[config.mk]
export PLATFORM = ihp-sg13g2
export DESIGN_NAME = enc8b10b_rd_ctrl
export DESIGN_NICKNAME = d
export VERILOG_FILES = /design/src/rtl/enc8b10b_rd_ctrl.sv
export SDC_FILE = /design/constraint.sdc
export NUM_CORES = 1
export LEC_CHECK = 0
export ABC_AREA = 1
export BUFFER_PORTS_ARGS = -buffer_cell sg13g2_buf_2
export CORE_UTILIZATION = 53
export CTS_CLUSTER_DIAMETER = 40
export DETAILED_ROUTE_END_ITERATION = 10
export PLACE_DENSITY = 0.82
export SYNTH_ARGS = -nofsm -noshare
export SYNTH_HDL_FRONTEND = slang
export SYNTH_SLANG_ARGS = --single-unit
export TNS_END_PERCENT = 20
[constraint.sdc]
create_clock -name clk -period 1.9 [get_ports clk]
set_input_delay 0.19 -clock clk [delete_from_list [all_inputs] [get_ports clk]]
set_output_delay 0.19 -clock clk [all_outputs]
set_load 0.01 [all_outputs]
[src/rtl/enc8b10b_rd_ctrl.sv]
// enc8b10b_rd_ctrl: 8b/10b lookup sequencer for a JESD204B transmit lane.
// Bytes enter through a valid/ready port, pass through an address stage (A)
// and a lookup stage (L) that waits on the RD-/RD+ symbol ROMs, and land in
// an output register (O). O picks the symbol for the current running
// disparity and updates RD from the ones count of the chosen symbol.
//
// Optional feature macro: ENC_DISP_CHECK_EN
//   defined   - a symbol whose ones count does not fit the current RD raises
//               o_disp_error and leaves RD unchanged.
//   undefined - o_disp_error stays 0; RD follows the sign of (ones - 5).
module enc8b10b_rd_ctrl #(
    parameter bit RD_INIT    = 1'b0,  // RD after reset (0 = RD-, 1 = RD+)
    parameter bit ERR_STICKY = 1'b0   // 1 = error flags accumulate until reset
) (
    input  logic       clk,
    input  logic       rst,
    input  logic [7:0] i_data,
    input  logic       i_k,
    input  logic       i_valid,
    output logic       o_ready,
    output logic [7:0] rom_addr,
    output logic       rom_rd_en,
    output logic       rom_k,
    input  logic [9:0] rdm_out,
    input  logic       rdm_k_error,
    input  logic [9:0] rdp_out,
    input  logic       rdp_k_error,
    output logic [9:0] o_symbol,
    output logic       o_valid,
    input  logic       i_ready,
    output logic       o_rd,
    output logic       o_k_error,
    output logic       o_disp_error
);

    // A stage: byte waiting to be addressed into the ROMs
    logic       a_v_q, a_v_d;
    logic [7:0] a_byte_q, a_byte_d;
    logic       a_k_q, a_k_d;
    // L stage: byte whose lookup result sits on the ROM outputs
    logic       l_v_q, l_v_d;
    logic [7:0] l_byte_q, l_byte_d;
    logic       l_k_q, l_k_d;
    // O stage: presented symbol, flags and running disparity
    logic       o_valid_q, o_valid_d;
    logic [9:0] o_symbol_q, o_symbol_d;
    logic       o_k_err_q, o_k_err_d;
    logic       o_disp_err_q, o_disp_err_d;
    logic       o_rd_q, o_rd_d;

    logic       capture;
    logic       rd_en;
    logic       ready;
    logic       accept;
    logic [9:0] sel;
    logic       kerr;
    logic       derr;
    logic       rd_nxt;
    logic [3:0] pop;

    function automatic logic [3:0] ones10(input logic [9:0] v);
        logic [3:0] n;
        n = '0;
        for (int i = 0; i < 10; i++) n = n + {3'b000, v[i]};
        return n;
    endfunction

    // Pipeline handshake: O frees, then L drains into O, then A into L.
    // The ROM address follows L while L is stuck so the K-error path,
    // which resamples every cycle, keeps describing the byte in L.
    always_comb begin
        capture = l_v_q & (~o_valid_q | i_ready);
        rd_en   = ~rst & a_v_q & (~l_v_q | capture);
        ready   = ~rst & (~a_v_q | rd_en);
        accept  = i_valid & ready;
        rom_addr = (l_v_q & ~capture) ? l_byte_q : a_byte_q;
    end

    assign o_ready      = ready;
    assign rom_rd_en    = rd_en;
    assign rom_k        = l_k_q;
    assign o_symbol     = o_symbol_q;
    assign o_valid      = o_valid_q;
    assign o_rd         = o_rd_q;
    assign o_k_error    = o_k_err_q;
    assign o_disp_error = o_disp_err_q;

    // Symbol selection by current RD and the RD / error decision for it
    always_comb begin
        sel    = o_rd_q ? rdp_out : rdm_out;
        kerr   = l_k_q & (o_rd_q ? rdp_k_error : rdm_k_error);
        pop    = ones10(sel);
        rd_nxt = o_rd_q;
        derr   = 1'b0;
        if (!kerr) begin
`ifdef ENC_DISP_CHECK_EN
            // Only a balanced symbol or a +/-1 swing against the current RD
            // is legal; anything else is reported and RD is left alone.
            case (pop)
                4'd5: rd_nxt = o_rd_q;
                4'd6: begin
                    if (!o_rd_q) rd_nxt = 1'b1;
                    else         derr   = 1'b1;
                end
                4'd4: begin
                    if (o_rd_q) rd_nxt = 1'b0;
                    else        derr   = 1'b1;
                end
                default: derr = 1'b1;
            endcase
`else
            if (pop > 4'd5)      rd_nxt = 1'b1;
            else if (pop < 4'd5) rd_nxt = 1'b0;
`endif
        end
    end

    // Next state for the three stages
    always_comb begin
        a_v_d        = a_v_q;
        a_byte_d     = a_byte_q;
        a_k_d        = a_k_q;
        l_v_d        = l_v_q;
        l_byte_d     = l_byte_q;
        l_k_d        = l_k_q;
        o_valid_d    = o_valid_q;
        o_symbol_d   = o_symbol_q;
        o_k_err_d    = o_k_err_q;
        o_disp_err_d = o_disp_err_q;
        o_rd_d       = o_rd_q;

        if (accept) begin
            a_v_d    = 1'b1;
            a_byte_d = i_data;
            a_k_d    = i_k;
        end else if (rd_en) begin
            a_v_d = 1'b0;
        end

        if (rd_en) begin
            l_v_d    = 1'b1;
            l_byte_d = a_byte_q;
            l_k_d    = a_k_q;
        end else if (capture) begin
            l_v_d = 1'b0;
        end

        if (capture) begin
            o_valid_d  = 1'b1;
            o_symbol_d = sel;
            o_rd_d     = rd_nxt;
            if (ERR_STICKY) begin
                o_k_err_d    = o_k_err_q | kerr;
                o_disp_err_d = o_disp_err_q | derr;
            end else begin
                o_k_err_d    = kerr;
                o_disp_err_d = derr;
            end
        end else if (i_ready) begin
            o_valid_d = 1'b0;
        end
    end

    // State registers; reset discards everything in flight
    always_ff @(posedge clk) begin
        if (rst) begin
            a_v_q        <= 1'b0;
            a_byte_q     <= '0;
            a_k_q        <= 1'b0;
            l_v_q        <= 1'b0;
            l_byte_q     <= '0;
            l_k_q        <= 1'b0;
            o_valid_q    <= 1'b0;
            o_symbol_q   <= '0;
            o_k_err_q    <= 1'b0;
            o_disp_err_q <= 1'b0;
            o_rd_q       <= RD_INIT;
        end else begin
            a_v_q        <= a_v_d;
            a_byte_q     <= a_byte_d;
            a_k_q        <= a_k_d;
            l_v_q        <= l_v_d;
            l_byte_q     <= l_byte_d;
            l_k_q        <= l_k_d;
            o_valid_q    <= o_valid_d;
            o_symbol_q   <= o_symbol_d;
            o_k_err_q    <= o_k_err_d;
            o_disp_err_q <= o_disp_err_d;
            o_rd_q       <= o_rd_d;
        end
    end

endmodule

[ihp-sg13g2_excerpts/config.mk]
# Excerpt of ihp-sg13g2/config.mk
# The design's config.mk overrides what is set with ?=.
export DONT_USE_CELLS += \
sg13g2_lgcp_1 \
sg13g2_sighold \
sg13g2_slgcp_1 \
sg13g2_dfrbp_2
export IO_PLACER_V ?= Metal2
export IO_PLACER_H ?= Metal3
export CORE_MARGIN ?= 17.5
export PLACE_DENSITY ?= 0.65
export MIN_ROUTING_LAYER    ?= Metal2
export MAX_ROUTING_LAYER    ?= Metal5
[ihp-sg13g2_excerpts/tech.lef]
# Excerpt of ihp-sg13g2/lef/sg13g2_tech.lef
LAYER Metal2
  TYPE ROUTING ;
  DIRECTION VERTICAL ;
  PITCH 0.48 ;
  WIDTH 0.20 ;
END Metal2
LAYER Metal3
  TYPE ROUTING ;
  DIRECTION HORIZONTAL ;
  PITCH 0.42 ;
  WIDTH 0.20 ;
END Metal3
LAYER Metal4
  TYPE ROUTING ;
  DIRECTION VERTICAL ;
  PITCH 0.48 ;
  WIDTH 0.20 ;
END Metal4
LAYER Metal5
  TYPE ROUTING ;
  DIRECTION HORIZONTAL ;
  PITCH 0.42 ;
  WIDTH 0.20 ;
END Metal5
# Excerpt of ihp-sg13g2/lef/sg13g2_stdcell.lef
SITE CoreSite
  CLASS CORE ;
  SIZE 0.48 BY 3.78 ;
END CoreSite
[ihp-sg13g2_excerpts/setRC.tcl]
# Excerpt of ihp-sg13g2/setRC.tcl
# Resistance in kohm and capacitance in pF, per um of wire. Final timing uses extracted values instead.
set_layer_rc -layer Metal2 -resistance 2.53519E-03 -capacitance 1.69121E-04
set_layer_rc -layer Metal3 -resistance 1.54329E-03 -capacitance 1.82832E-04
set_layer_rc -layer Metal4 -resistance 6.31424E-04 -capacitance 1.66454E-04
set_layer_rc -layer Metal5 -resistance 6.84051E-04 -capacitance 8.57431E-05
set_wire_rc -signal -resistance 2.07259E-03 -capacitance 1.73072E-04
set_wire_rc -clock -resistance 2.48603E-03 -capacitance 1.44812E-04
[ihp-sg13g2_excerpts/cells.lib]
/* An excerpt, not the whole library; the values are those that the flow read. It holds, for a
   selection of cell families, the type with the most instances after synthesis of run 1. It also
   covers part of the worst setup path after layout of run 1. Some of that path's arcs have their
   delay table, with only the index points near the path's slews and loads. Where several tables fit
   an arc's edges, the slowest sets its delay; tables that set no delay on this path are left out.
   The other tables are samples, cut to their first index points. Other cells, attributes and tables
   are omitted. */
/* ihp-sg13g2/lib/sg13g2_stdcell_typ_1p20V_25C.lib */
library (sg13g2_stdcell_typ_1p20V_25C) {
  delay_model : table_lookup;
  capacitive_load_unit (1,pf);
  leakage_power_unit : "1pW";
  time_unit : "1ns";
  voltage_unit : "1V";
  nom_temperature : 25;
  nom_voltage : 1.2;
  operating_conditions (sg13g2_stdcell_typ_1p20V_25C) {
    process : 1;
    temperature : 25;
    voltage : 1.2;
  }
  lu_table_template (TIMING_DELAY_7x7ds1) {
    variable_1 : input_net_transition;
    variable_2 : total_output_net_capacitance;
  }
  power_lut_template (passive_POWER_7x1ds1) {
    variable_1 : input_transition_time;
  }
  cell (sg13g2_a21oi_1) {
    area : 9.072;
    cell_leakage_power : 114.477;
    pin (Y) {
      direction : "output";
      function : "!((A1*A2)+B1)";
    }
    pin (A1) {
      direction : "input";
      capacitance : 0.00301392;
      rise_capacitance : 0.00298592;
      fall_capacitance : 0.00304192;
    }
    pin (A2) {
      direction : "input";
      capacitance : 0.00304949;
      rise_capacitance : 0.00309582;
      fall_capacitance : 0.00300316;
    }
    pin (B1) {
      direction : "input";
      capacitance : 0.00287829;
      rise_capacitance : 0.0029488;
      fall_capacitance : 0.00280779;
    }
  }
  cell (sg13g2_a21oi_2) {
    area : 14.5152;
    pin (Y) {
      direction : "output";
      function : "!((A1*A2)+B1)";
      timing () {
        related_pin : "A2";
        timing_sense : negative_unate;
        timing_type : combinational;
        cell_fall (TIMING_DELAY_7x7ds1) {
          index_1 ("0.0966, 0.174");
          index_2 ("0.001, 0.0468");
          values ( \
            "0.0687005, 0.175312", \
            "0.0866366, 0.20758" \
          );
        }
      }
    }
    pin (A1) {
      direction : "input";
      capacitance : 0.00581304;
      rise_capacitance : 0.00575811;
      fall_capacitance : 0.00586796;
    }
    pin (A2) {
      direction : "input";
      capacitance : 0.00608028;
      rise_capacitance : 0.00617136;
      fall_capacitance : 0.0059892;
    }
    pin (B1) {
      direction : "input";
      capacitance : 0.00564011;
      rise_capacitance : 0.00578165;
      fall_capacitance : 0.00549856;
    }
  }
  cell (sg13g2_buf_1) {
    area : 7.2576;
    pin (X) {
      direction : "output";
      function : "A";
      timing () {
        related_pin : "A";
        timing_sense : positive_unate;
        timing_type : combinational;
        cell_rise (TIMING_DELAY_7x7ds1) {
          index_1 ("0.0186, 0.0966, 0.174");
          index_2 ("0.0234, 0.039");
          values ( \
            "0.115315, 0.158891", \
            "0.149228, 0.192875", \
            "0.170779, 0.214343" \
          );
        }
      }
    }
    pin (A) {
      direction : "input";
      capacitance : 0.00226339;
      rise_capacitance : 0.00229273;
      fall_capacitance : 0.00223405;
    }
  }
  cell (sg13g2_dfrbpq_1) {
    area : 48.9888;
    cell_leakage_power : 510.516;
    pin (Q) {
      direction : "output";
      function : "IQ";
      timing () {
        related_pin : "CLK";
        timing_sense : non_unate;
        timing_type : rising_edge;
        cell_rise (TIMING_DELAY_7x7ds1) {
          index_1 ("0.0186, 0.0966");
          index_2 ("0.0234, 0.039");
          values ( \
            "0.221556, 0.264872", \
            "0.259702, 0.303134" \
          );
        }
      }
    }
    pin (CLK) {
      direction : "input";
      capacitance : 0.00276968;
      rise_capacitance : 0.00296935;
      fall_capacitance : 0.00253673;
      internal_power () {
        rise_power (passive_POWER_7x1ds1) {
          index_1 ("0.0186, 0.0966, 0.174");
          values ( \
            "0.0110468, 0.0106605, 0.0106869" \
          );
        }
      }
    }
    pin (D) {
      direction : "input";
      capacitance : 0.00141962;
      rise_capacitance : 0.00140953;
      fall_capacitance : 0.00142972;
    }
    pin (RESET_B) {
      direction : "input";
      capacitance : 0.00508666;
      rise_capacitance : 0.00509659;
      fall_capacitance : 0.00507838;
    }
    ff (IQ,IQN) {
      clear : "RESET_B'";
      clocked_on : "CLK";
      next_state : "D";
    }
  }
  cell (sg13g2_nand2_1) {
    area : 7.2576;
    cell_leakage_power : 81.2456;
    pin (Y) {
      direction : "output";
      function : "!(A*B)";
    }
    pin (A) {
      direction : "input";
      capacitance : 0.00288593;
      rise_capacitance : 0.00292764;
      fall_capacitance : 0.00284422;
    }
    pin (B) {
      direction : "input";
      capacitance : 0.00297812;
      rise_capacitance : 0.00309603;
      fall_capacitance : 0.0028602;
    }
  }
  cell (sg13g2_nand2b_2) {
    area : 14.5152;
    pin (Y) {
      direction : "output";
      function : "!(!A_N*B)";
      timing () {
        related_pin : "B";
        timing_sense : negative_unate;
        timing_type : combinational;
        cell_rise (TIMING_DELAY_7x7ds1) {
          index_1 ("0.0186, 0.0966");
          index_2 ("0.001, 0.0468");
          values ( \
            "0.0202435, 0.0865096", \
            "0.0386663, 0.129232" \
          );
        }
      }
    }
    pin (A_N) {
      direction : "input";
      capacitance : 0.00219968;
      rise_capacitance : 0.00223209;
      fall_capacitance : 0.00216728;
    }
    pin (B) {
      direction : "input";
      capacitance : 0.00561566;
      rise_capacitance : 0.00570838;
      fall_capacitance : 0.00552294;
    }
  }
  cell (sg13g2_xor2_1) {
    area : 14.5152;
    pin (X) {
      direction : "output";
      function : "(A^B)";
      timing () {
        related_pin : "B";
        timing_sense : positive_unate;
        timing_type : combinational;
        when : "!A";
        cell_rise (TIMING_DELAY_7x7ds1) {
          index_1 ("0.0966, 0.174");
          index_2 ("0.001, 0.0234");
          values ( \
            "0.106176, 0.236836", \
            "0.127468, 0.258204" \
          );
        }
      }
    }
    pin (A) {
      direction : "input";
      capacitance : 0.00574527;
      rise_capacitance : 0.00581365;
      fall_capacitance : 0.00567688;
    }
    pin (B) {
      direction : "input";
      capacitance : 0.00513561;
      rise_capacitance : 0.00521677;
      fall_capacitance : 0.00505445;
    }
  }
}
# Yosys cells after proc, flatten, opt, wreduce, memory -nomap -nowiden
# Index checks and enable logic that the tools add are counted.
# word_totals
register_bits,33
inputBits,35
# classes
addsub,9
n_lt_le_gt_ge,2
muxes,11
bitwise_logic,16
n_reduce_logical,5
# op_table
cell,count
$add 4x1->4,6
$mux 10,1
$mux 1,9
$mux 8,1
$reduce_bool 2->1,4
$and 1x1->1,7
$not 1->1,6
$add 3x1->4,1
$gt 4x3->1 const B,1
$lt 4x3->1 const B,1
$add 2x1->3,1
$or 1x1->1,3
$reduce_and 3->1,1
$add 1x1->2,1

# Logic depth before layout (Yosys ltp)
# Gate-level depths: netlist of run 1.
# logic_depth
ltp_word,13
depth_mapped,18
depth_no_buf,18

# Worst setup path after synthesis of run 1
# No wires, ideal clock.
# synth_timing
path_type,reg2reg
from,reg o_rd_q (netlist: o_rd)
to,reg o_rd_q (netlist: o_rd)
setup_time_ns,0.118
t_arrival_ns,1.340
setup_slack_ns,0.442
path_stages_with_launch,12
n_path_buf,1
synth_period_minus_slack_ns,1.458
cell_sequence,dfrbpq_1 -> buf_8 -> o21ai_1 -> xnor2_1 -> xnor2_1 -> a21oi_2 -> xnor2_1 -> xor2_1 -> nand2b_1 -> nand2b_2 -> nand2_2 -> nor2_2
# synth_between
elab_chain_len,13
word_cells_on_any_way,18
# synth_rtl
item,line_no,rtl
start: declaration,49,"logic o_rd_q, o_rd_d;"
start signal: assignment,189,o_rd_q <= o_rd_d;
$mux 10,90,sel = o_rd_q ? rdp_out : rdm_out;
$add 1x1->2,64,"for (int i = 0; i < 10; i++) n = n + {3'b000, v[i]};"
$add 2x1->3,64,
$add 3x1->4,64,
$add 4x1->4 (6 in a row),64,
$gt 4x3->1 or $lt 4x3->1 (tied branches),"112, 113",
$reduce_bool 2->1 (no source line),-,
$reduce_and 3->1 (no source line),-,
# Parallel ways exist; a longest one is shown, timed or not.
# A chain may end at the register's enable or synchronous reset.

# Final worst setup path of run 1
# Ends and elaborated chain as after synthesis.

# The excerpt's cells in the synthesized netlist of run 1
# synth_cells_by_type
cell,count,total_area_um2
nand2_1,44,319.3
a21oi_1,36,326.6
dfrbpq_1,33,1616.6
buf_1,8,58.1
a21oi_2,2,29.0
nand2b_2,1,14.5
xor2_1,1,14.5
other types (14),117,1030.6
all cells,242,3409.3

# Slew, load and delay along the final worst setup path of run 1
# With extracted wires. A load is pins plus wire; the timer also models wire resistance, so a delay can differ from the table's value at that load.
# layout_launch
path_type,reg2reg
launch_clk_at_ns,0.2172
# layout_arcs
cell,arc,edges,wire_delay_in_ns,input_slew_ns,fanout,load_cap_pF,arc_delay_ns
dfrbpq_1,CLK to Q,rise to rise,0.0000,0.0407,7,0.0283,0.2456
buf_1,A to X,rise to rise,0.0007,0.1206,8,0.0308,0.1763
nor2_1,A to Y,rise to fall,0.0004,0.1315,1,0.0037,0.0679
nand2b_1,A_N to Y,fall to fall,0.0000,0.0429,3,0.0132,0.1252
xnor2_1,B to Y,fall to rise,0.0001,0.0889,3,0.0154,0.1623
xnor2_1,B to Y,rise to rise,0.0001,0.1605,2,0.0111,0.1594
a21oi_2,A2 to Y,rise to fall,0.0001,0.1338,3,0.0136,0.1086
xnor2_1,B to Y,fall to rise,0.0001,0.0677,2,0.0120,0.1330
xor2_1,B to X,rise to rise,0.0001,0.1303,1,0.0050,0.1386
nand2b_1,B to Y,rise to fall,0.0000,0.0733,1,0.0069,0.0816
nand2b_2,B to Y,fall to rise,0.0000,0.0570,1,0.0068,0.0392
nand2_2,A to Y,rise to fall,0.0000,0.0318,1,0.0064,0.0436
nor2_2,A to Y,fall to rise,0.0000,0.0379,1,0.0020,0.0481
# layout_path_end
t_arrival_ns,1.7483
required_ns,2.0041
setup_slack_ns,0.2558

==> results of run 1 <==
-- tightest hold or removal path: cells and delay by family --
family | cells | cell delay (ps)
buffers and inverters | 1 | 60
AO/OA/AOI/OAI | 1 | 40
AND/OR/NAND/NOR | 1 | 30
-- per-stage QoR --
stage	hold WS (ps)	std cells	instance area (sq um)	util, %	total power (W)
2_1_floorplan	242.7	274	3642	-	0.001210
4_1_cts	125.8	352	4347	72.17	0.001645
6_report	129.4	352	4347	72.17	0.001637
3_5_place_dp	284.4	336	4179	69.37	0.001291
5_1_grt	121.1	352	4347	72.17	0.001714
3_3_place_gp	279.2	336	4179	69.37	0.001281
-- state kept, by name, summed over array words and instances, names as in the netlist --
register   count
rom_k          1
a_byte_q       8
l_byte_q       8
o_rd           1
o_symbol      10
o_valid        1
a_v_q          1
a_k_q          1
o_k_error      1
l_v_q          1
-- worst paths after layout --
kind | to | slack [ps] | depth (start not counted) | startpoint
max reg2reg | o_rd$_SDFFE_PP0P_ | 260 | 12 | o_rd$_SDFFE_PP0P_
min reg2reg | o_symbol[2]$_SDFFE_PP0P_ | 290 | 2 | o_symbol[2]$_SDFFE_PP0P_
max | o_rd$_SDFFE_PP0P_ | 260 | 12 | o_rd$_SDFFE_PP0P_
min | a_byte_q[1]$_SDFFE_PP0P_ | 130 | 3 | i_data[1]
-- routing by layer --
layer,vias to the layer above,part of all wire [%],global-route usage (%),routed length [um]
Metal4,0,1.4,0,87
Metal5,-,0,0,0
Metal2,662,55,17.00,3503
Metal1,978,-,-,-
Metal3,16,43,10.87,2724
-- cell usage in the layout, fill, tap and decap left out, drive strengths merged --
cell,synthesis,final
nor3,1,1
dfrbpq,33,33
tiehi,1,33
tielo,1,1
inv,30,37
nand2,46,46
nor2,22,22
nand3,6,6
xor2,1,1
mux2,8,8
a21oi,38,38
o21ai,24,24
xnor2,5,5
buf,10,81
nand2b,16,16
-- area by class of cell --
| cell class | count | share of cell area [%] |
|---|---|---|
| sequential | 33 | 37.19 |
| multi-input combinational | 167 | 35.06 |
| timing repair buffer | 72 | 14.44 |
| tie | 34 | 5.676 |
| inverter | 30 | 3.756 |
| clock buffer | 9 | 3.005 |
| clock inverter | 7 | 0.8765 |
-- cells by family after synthesis --
group	count (synthesis)	share of synthesized area, %
flip-flops	33	47.42
multiplexers	8	4.258
AO/OA/AOI/OAI	62	16.82
buffers and inverters	40	7.451
XOR/XNOR	6	2.555
other	2	0.4258
AND/OR/NAND/NOR	91	21.08
-- power by group --
group          switching, W  total [W]  internal [W]
clock network      0.000170   0.000354      0.000184
logic              0.000157   0.000275      0.000118
registers         0.0000146    0.00101      0.000993
==> run_results.csv, run 1 <==
group,metric,value,unit
outcome,status,"finished, final reports clean",
floorplan,dieArea,13270,sq um
critical_path,cp_data_required_time,2000,ps
sta,setup_slack,255.8,ps
cells_and_area,nets,382,
floorplan,chipHeight,115.2,um
synth,avgSynthCellArea,14.09,sq um
grt,grt_max_degree,9,
synth,syn-cell-area,3409,sq um
critical_path,path_cells,"buf_1 > nor2_1 > nand2b_1 > xnor2_1 > xnor2_1 > a21oi_2 > xnor2_1 > xor2_1 > nand2b_1 > nand2b_2 > nand2_2 > nor2_2",
clock_network,postCtsSetupBuffers,0,
sta,relSlewSlack,87.74,%
synth,ys_warn_count,1,
cells_and_area,fill_cells,293,
grt,antenna_found_initial,0,
pwr,power_density,376.6,nW/um^2
clock_network,holdBufCountCts,0,
cells_and_area,multi_input_area,1524,sq um
grt,grt-ovfl-total,0,
critical_path,cp.arrival,1750,ps
sta,setup_viol,0,
synth,ys_top_cells_by_count,"nand2_1 (44), a21oi_1 (36), dfrbpq_1 (33)",
placed_design,place_congestion,0.5098,
clock_network,clkSlewWorstSetupHoldPaths,40,ps
floorplan,tapCellCount,0,
synth,synthCells,242,
critical_path,max_stage_delay,250,ps
synth,yosys-top-cells-area,"dfrbpq_1 (47%), a21oi_1 (9.6%), nand2_1 (9.4%)",
clock_network,cts_tree,"built",
floorplan,die_w,115.2,um
pwr,p_leak,128.4,nW
pwr,ir_drop,4.634,mV
detailed_routing,drt_first_pass_iters,4,
critical_path,critPathLaunchType,"flop",
clock_network,clockBufferDepth,2,
critical_path,cp-end-kind,"flop",
floorplan,core,6024,sq um
synth,synth_top_area_share,47.42,%
cells_and_area,seq_area,1617,sq um
clock_network,clockRootBuffer,"buf_4",
critical_path,worstSetupPathType,"reg2reg",
sta,rsz0062_at_grt,"false",
sta,drv_fanout,0,
critical_path,path_common_cell,"xnor2_1",
synth,synth-seq-cells,33,
clock_network,numCtsBuffers,9,
detailed_routing,drt_iter0_drc,65,
synth,synth_flop_cell,"dfrbpq_1",
run,drv_cap,0,
grt,grt_first_pass_wirelength,10.10,mm
synth,yosysMostFrequentCell,"nand2_1",
placed_design,dp_slack,252.6,ps
detailed_routing,drc_errors,0,
cells_and_area,antenna_cells,0,
synth,ys_seq_area_share,47.42,%
clock_network,cts_resized,0,
sta,tightestPinTransition,307.5,ps
grt,grt_use_total,6.772,%
critical_path,crit_slowest_cell,"dfrbpq_1",
cells_and_area,drive_above_1_share,20.74,%
clock_network,cts.htree.levels,3,
detailed_routing,ant_nets,0,
sta,min_period,1644,ps
detailed_routing,drt-total-wl,6.314,mm
clock_network,cts.sinks,33,
floorplan,fp-row-count,20,
detailed_routing,num_vias,1656,
sta,fmax,608.2,MHz
synth,synth_top_area_cell,"dfrbpq_1",
placed_design,dpl.hpwl,5.225,mm
sta,slew_viol_final,0,
sta,fin_tns_setup,0,ps
critical_path,cp_num_buf_inv,1,
grt,grt_pass1_vias,1699,
worst_hold_path,min-delay-path-class,"in2reg",
sta,fin_skew,3.888,ps
sta,hold_violations,0,
cells_and_area,syn2layout_area_growth,27.51,%
clock_network,clock_latency,220,ps
sta,fin_crit_sh,86.54,%
synth,synth_cell_types,21,
detailed_routing,viasPerCell,4.705,
floorplan,start_util,56.60,%
placed_design,io_buffers,58,
critical_path,cp_top_family,"XOR/XNOR gates",
critical_path,path_max_fanout,8,
floorplan,ios,60,
detailed_routing,routedWlPerCell,17.94,um
Power figures use the tool's default switching activity.
==> inputs of run 2 (changes only) <==
--- a/config.mk
+++ b/config.mk
@@ -7,10 +7,12 @@
 export LEC_CHECK = 0
 export ABC_AREA = 1
 export BUFFER_PORTS_ARGS = -buffer_cell sg13g2_buf_2
-export CORE_UTILIZATION = 53
+export CORE_UTILIZATION = 54
+export CTS_BUF_LIST = sg13g2_buf_4 sg13g2_buf_8
 export CTS_CLUSTER_DIAMETER = 40
 export DETAILED_ROUTE_END_ITERATION = 10
-export PLACE_DENSITY = 0.82
+export PLACE_DENSITY = 0.83
+export SKIP_LAST_GASP = 1
 export SYNTH_ARGS = -nofsm -noshare
 export SYNTH_HDL_FRONTEND = slang
 export SYNTH_SLANG_ARGS = --single-unit
==> run 2 against run 1 <==
  * Sequential share of layout area decreased by 0.062 points
  * Critical path depth increased by 3
  * First-iteration DRC count increased by 17%
  * Sequential power about the same
  * Global-route usage increased by 0.49 points
  * Cell count increased by 0.28%
  * Combinational power about the same
  * Core utilization increased by 1.0 points
  * Critical path type unchanged
  * Critical endpoint unchanged
  * Largest cell class unchanged
  * Highest routed layer unchanged
==> run_results.csv, run 2 (synthesis results as in run 1) <==
group,metric,value,unit
clock_network,cts_resized,0,
cells_and_area,largest_register_ffs,10,
grt,antenna_found_initial,0,
placed_design,dp_slack,251.8,ps
detailed_routing,drc_errors,0,
cells_and_area,mostFrequentLayoutCell,"buf_2",
floorplan,fp-row-count,20,
cells_and_area,fill_cells,281,
outcome,status,"finished, final reports clean",
sta,rsz0062_at_grt,"false",
sta,hold_violations,0,
pwr,p_leak,122.6,nW
clock_network,numCtsBuffers,9,
floorplan,ios,60,
cells_and_area,final_cell_mix,"buf_2 (58), nand2_1 (44), inv_1 (37)",
sta,tightestPinTransition,304.1,ps
placed_design,io_buffers,58,
grt,grt_use_total,7.257,%
clock_network,clock_latency,220,ps
floorplan,chipHeight,114.5,um
sta,relSlewSlack,87.87,%
cells_and_area,seq_area,1617,sq um
clock_network,holdBufCountCts,0,
detailed_routing,wl_metal2,3.700,mm
clock_network,clockBufferDepth,2,
critical_path,max_stage_delay,200,ps
sta,slew_viol_final,0,
cells_and_area,syn2layout_area_growth,27.73,%
detailed_routing,ant_nets,0,
detailed_routing,dr_wl_metal3,2.582,mm
sta,fin_crit_sh,88.88,%
floorplan,start_util,57.29,%
pwr,power_density,375.9,nW/um^2
cells_and_area,design_area,4355,sq um
critical_path,crit_slowest_cell,"dfrbpq_1",
clock_network,clkSlewWorstSetupHoldPaths,40,ps
clock_network,cts.htree.levels,3,
floorplan,core,5951,sq um
sta,fin_skew,2.844,ps
sta,fin_tns_setup,0,ps
detailed_routing,routedWlPerCell,18.27,um
floorplan,dieArea,13100,sq um
cells_and_area,drive_above_1_share,20.68,%
detailed_routing,drt-total-wl,6.449,mm
critical_path,cp.arrival,1800,ps
clock_network,cts.sinks,33,
placed_design,place_area,4186,sq um
placed_design,dpl.hpwl,5.347,mm
critical_path,cp_data_required_time,2010,ps
run,drv_cap,0,
detailed_routing,num_vias,1739,
critical_path,worstSetupPathType,"reg2reg",
sta,fmax,592.2,MHz
pwr,ir_drop,2.708,mV
sta,drv_fanout,0,
grt,grt_max_degree,9,
critical_path,path_cells,"buf_1 > inv_1 > nand2_1 > nand2_1 > nand2_1 > nand3_1 > nand2_1 > nand2_1 > a21oi_2 > xnor2_1 > xor2_1 > nand2b_1 > nand2b_2 > nand2_2 > nor2_2",
cells_and_area,multi_input_area,1524,sq um
cells_and_area,antenna_cells,0,
critical_path,path_max_fanout,8,
critical_path,cp-end-kind,"flop",
sta,min_period,1689,ps
detailed_routing,drt_iter0_drc,76,
grt,grt_pass1_vias,1772,
placed_design,place_congestion,0.4881,
clock_network,postCtsSetupBuffers,0,
clock_network,clockRootBuffer,"buf_4",
clock_network,cts_tree,"built",
floorplan,die_w,114.5,um
detailed_routing,metal4_length,166,um
floorplan,tapCellCount,0,
sta,setup_viol,0,
worst_hold_path,min-delay-path-class,"in2reg",
grt,grt-ovfl-total,0,
grt,grt_first_pass_wirelength,10.37,mm
sta,setup_slack,211.3,ps
cells_and_area,nets,383,
detailed_routing,drt_first_pass_iters,4,
critical_path,critPathLaunchType,"flop",
detailed_routing,viasPerCell,4.926,
critical_path,path_common_cell,"nand2_1",
run 2: changes by cell type in the layout (fill, tap and decap cells not counted), sizes merged:
cell / before / now
buf: 81 / 82
run 2: where the power goes:
part | switching (W) | internal [W]
clock | 0.000169 | 0.000184
combinational | 0.000158 | 0.000118
sequential | 0.0000141 | 0.000993
run 2: final cells by class:
cell class / instances / share of cell area, %
timing repair buffer: 73 / 14.58
clock buffer: 9 / 3.000
sequential: 33 / 37.12
tie: 34 / 5.667
clock inverter: 7 / 0.8750
multi-input combinational: 167 / 35.00
inverter: 30 / 3.750
run 2: final timing paths:
kind	slack (ps)	endpoint	startpoint	cells past startpoint
worst max-delay path	210	o_rd$_SDFFE_PP0P_	o_rd$_SDFFE_PP0P_	15
worst min-delay path	130	a_byte_q[1]$_SDFFE_PP0P_	i_data[1]	3
worst max register to register	210	o_rd$_SDFFE_PP0P_	o_rd$_SDFFE_PP0P_	15
worst min register to register	290	o_symbol[2]$_SDFFE_PP0P_	o_symbol[2]$_SDFFE_PP0P_	2
run 2: worst max-delay path, delay by kind of cell (launching register included):
family | cells | cell delay (ps)
and+or+nand+nor | 10 | 720
buffers and inverters | 2 | 280
xor gates and xnor gates | 2 | 280
DFF | 1 | 200
AOI/OAI and AO/OA | 1 | 110
run 2: layer usage:
| metal | part of all wire, % | GRT usage [%] | up-vias |
|---|---|---|---|
| Metal2 | 57 | 19.48 | 724 |
| Metal1 | - | - | 985 |
| Metal4 | 2.6 | 0 | 0 |
| Metal3 | 40 | 10.62 | 30 |
| Metal5 | 0 | 0 | - |
run 2: through the flow:
stage	utilization, %	std cells	total power, W	hold WS (ps)
global route	73.17	353	0.001722	110.9
floorplan	-	274	0.001210	242.7
detailed placement	70.34	337	0.001292	280.2
global placement	70.34	337	0.001282	275.8
CTS	73.17	353	0.001645	122.5
finish	73.17	353	0.001637	129.1
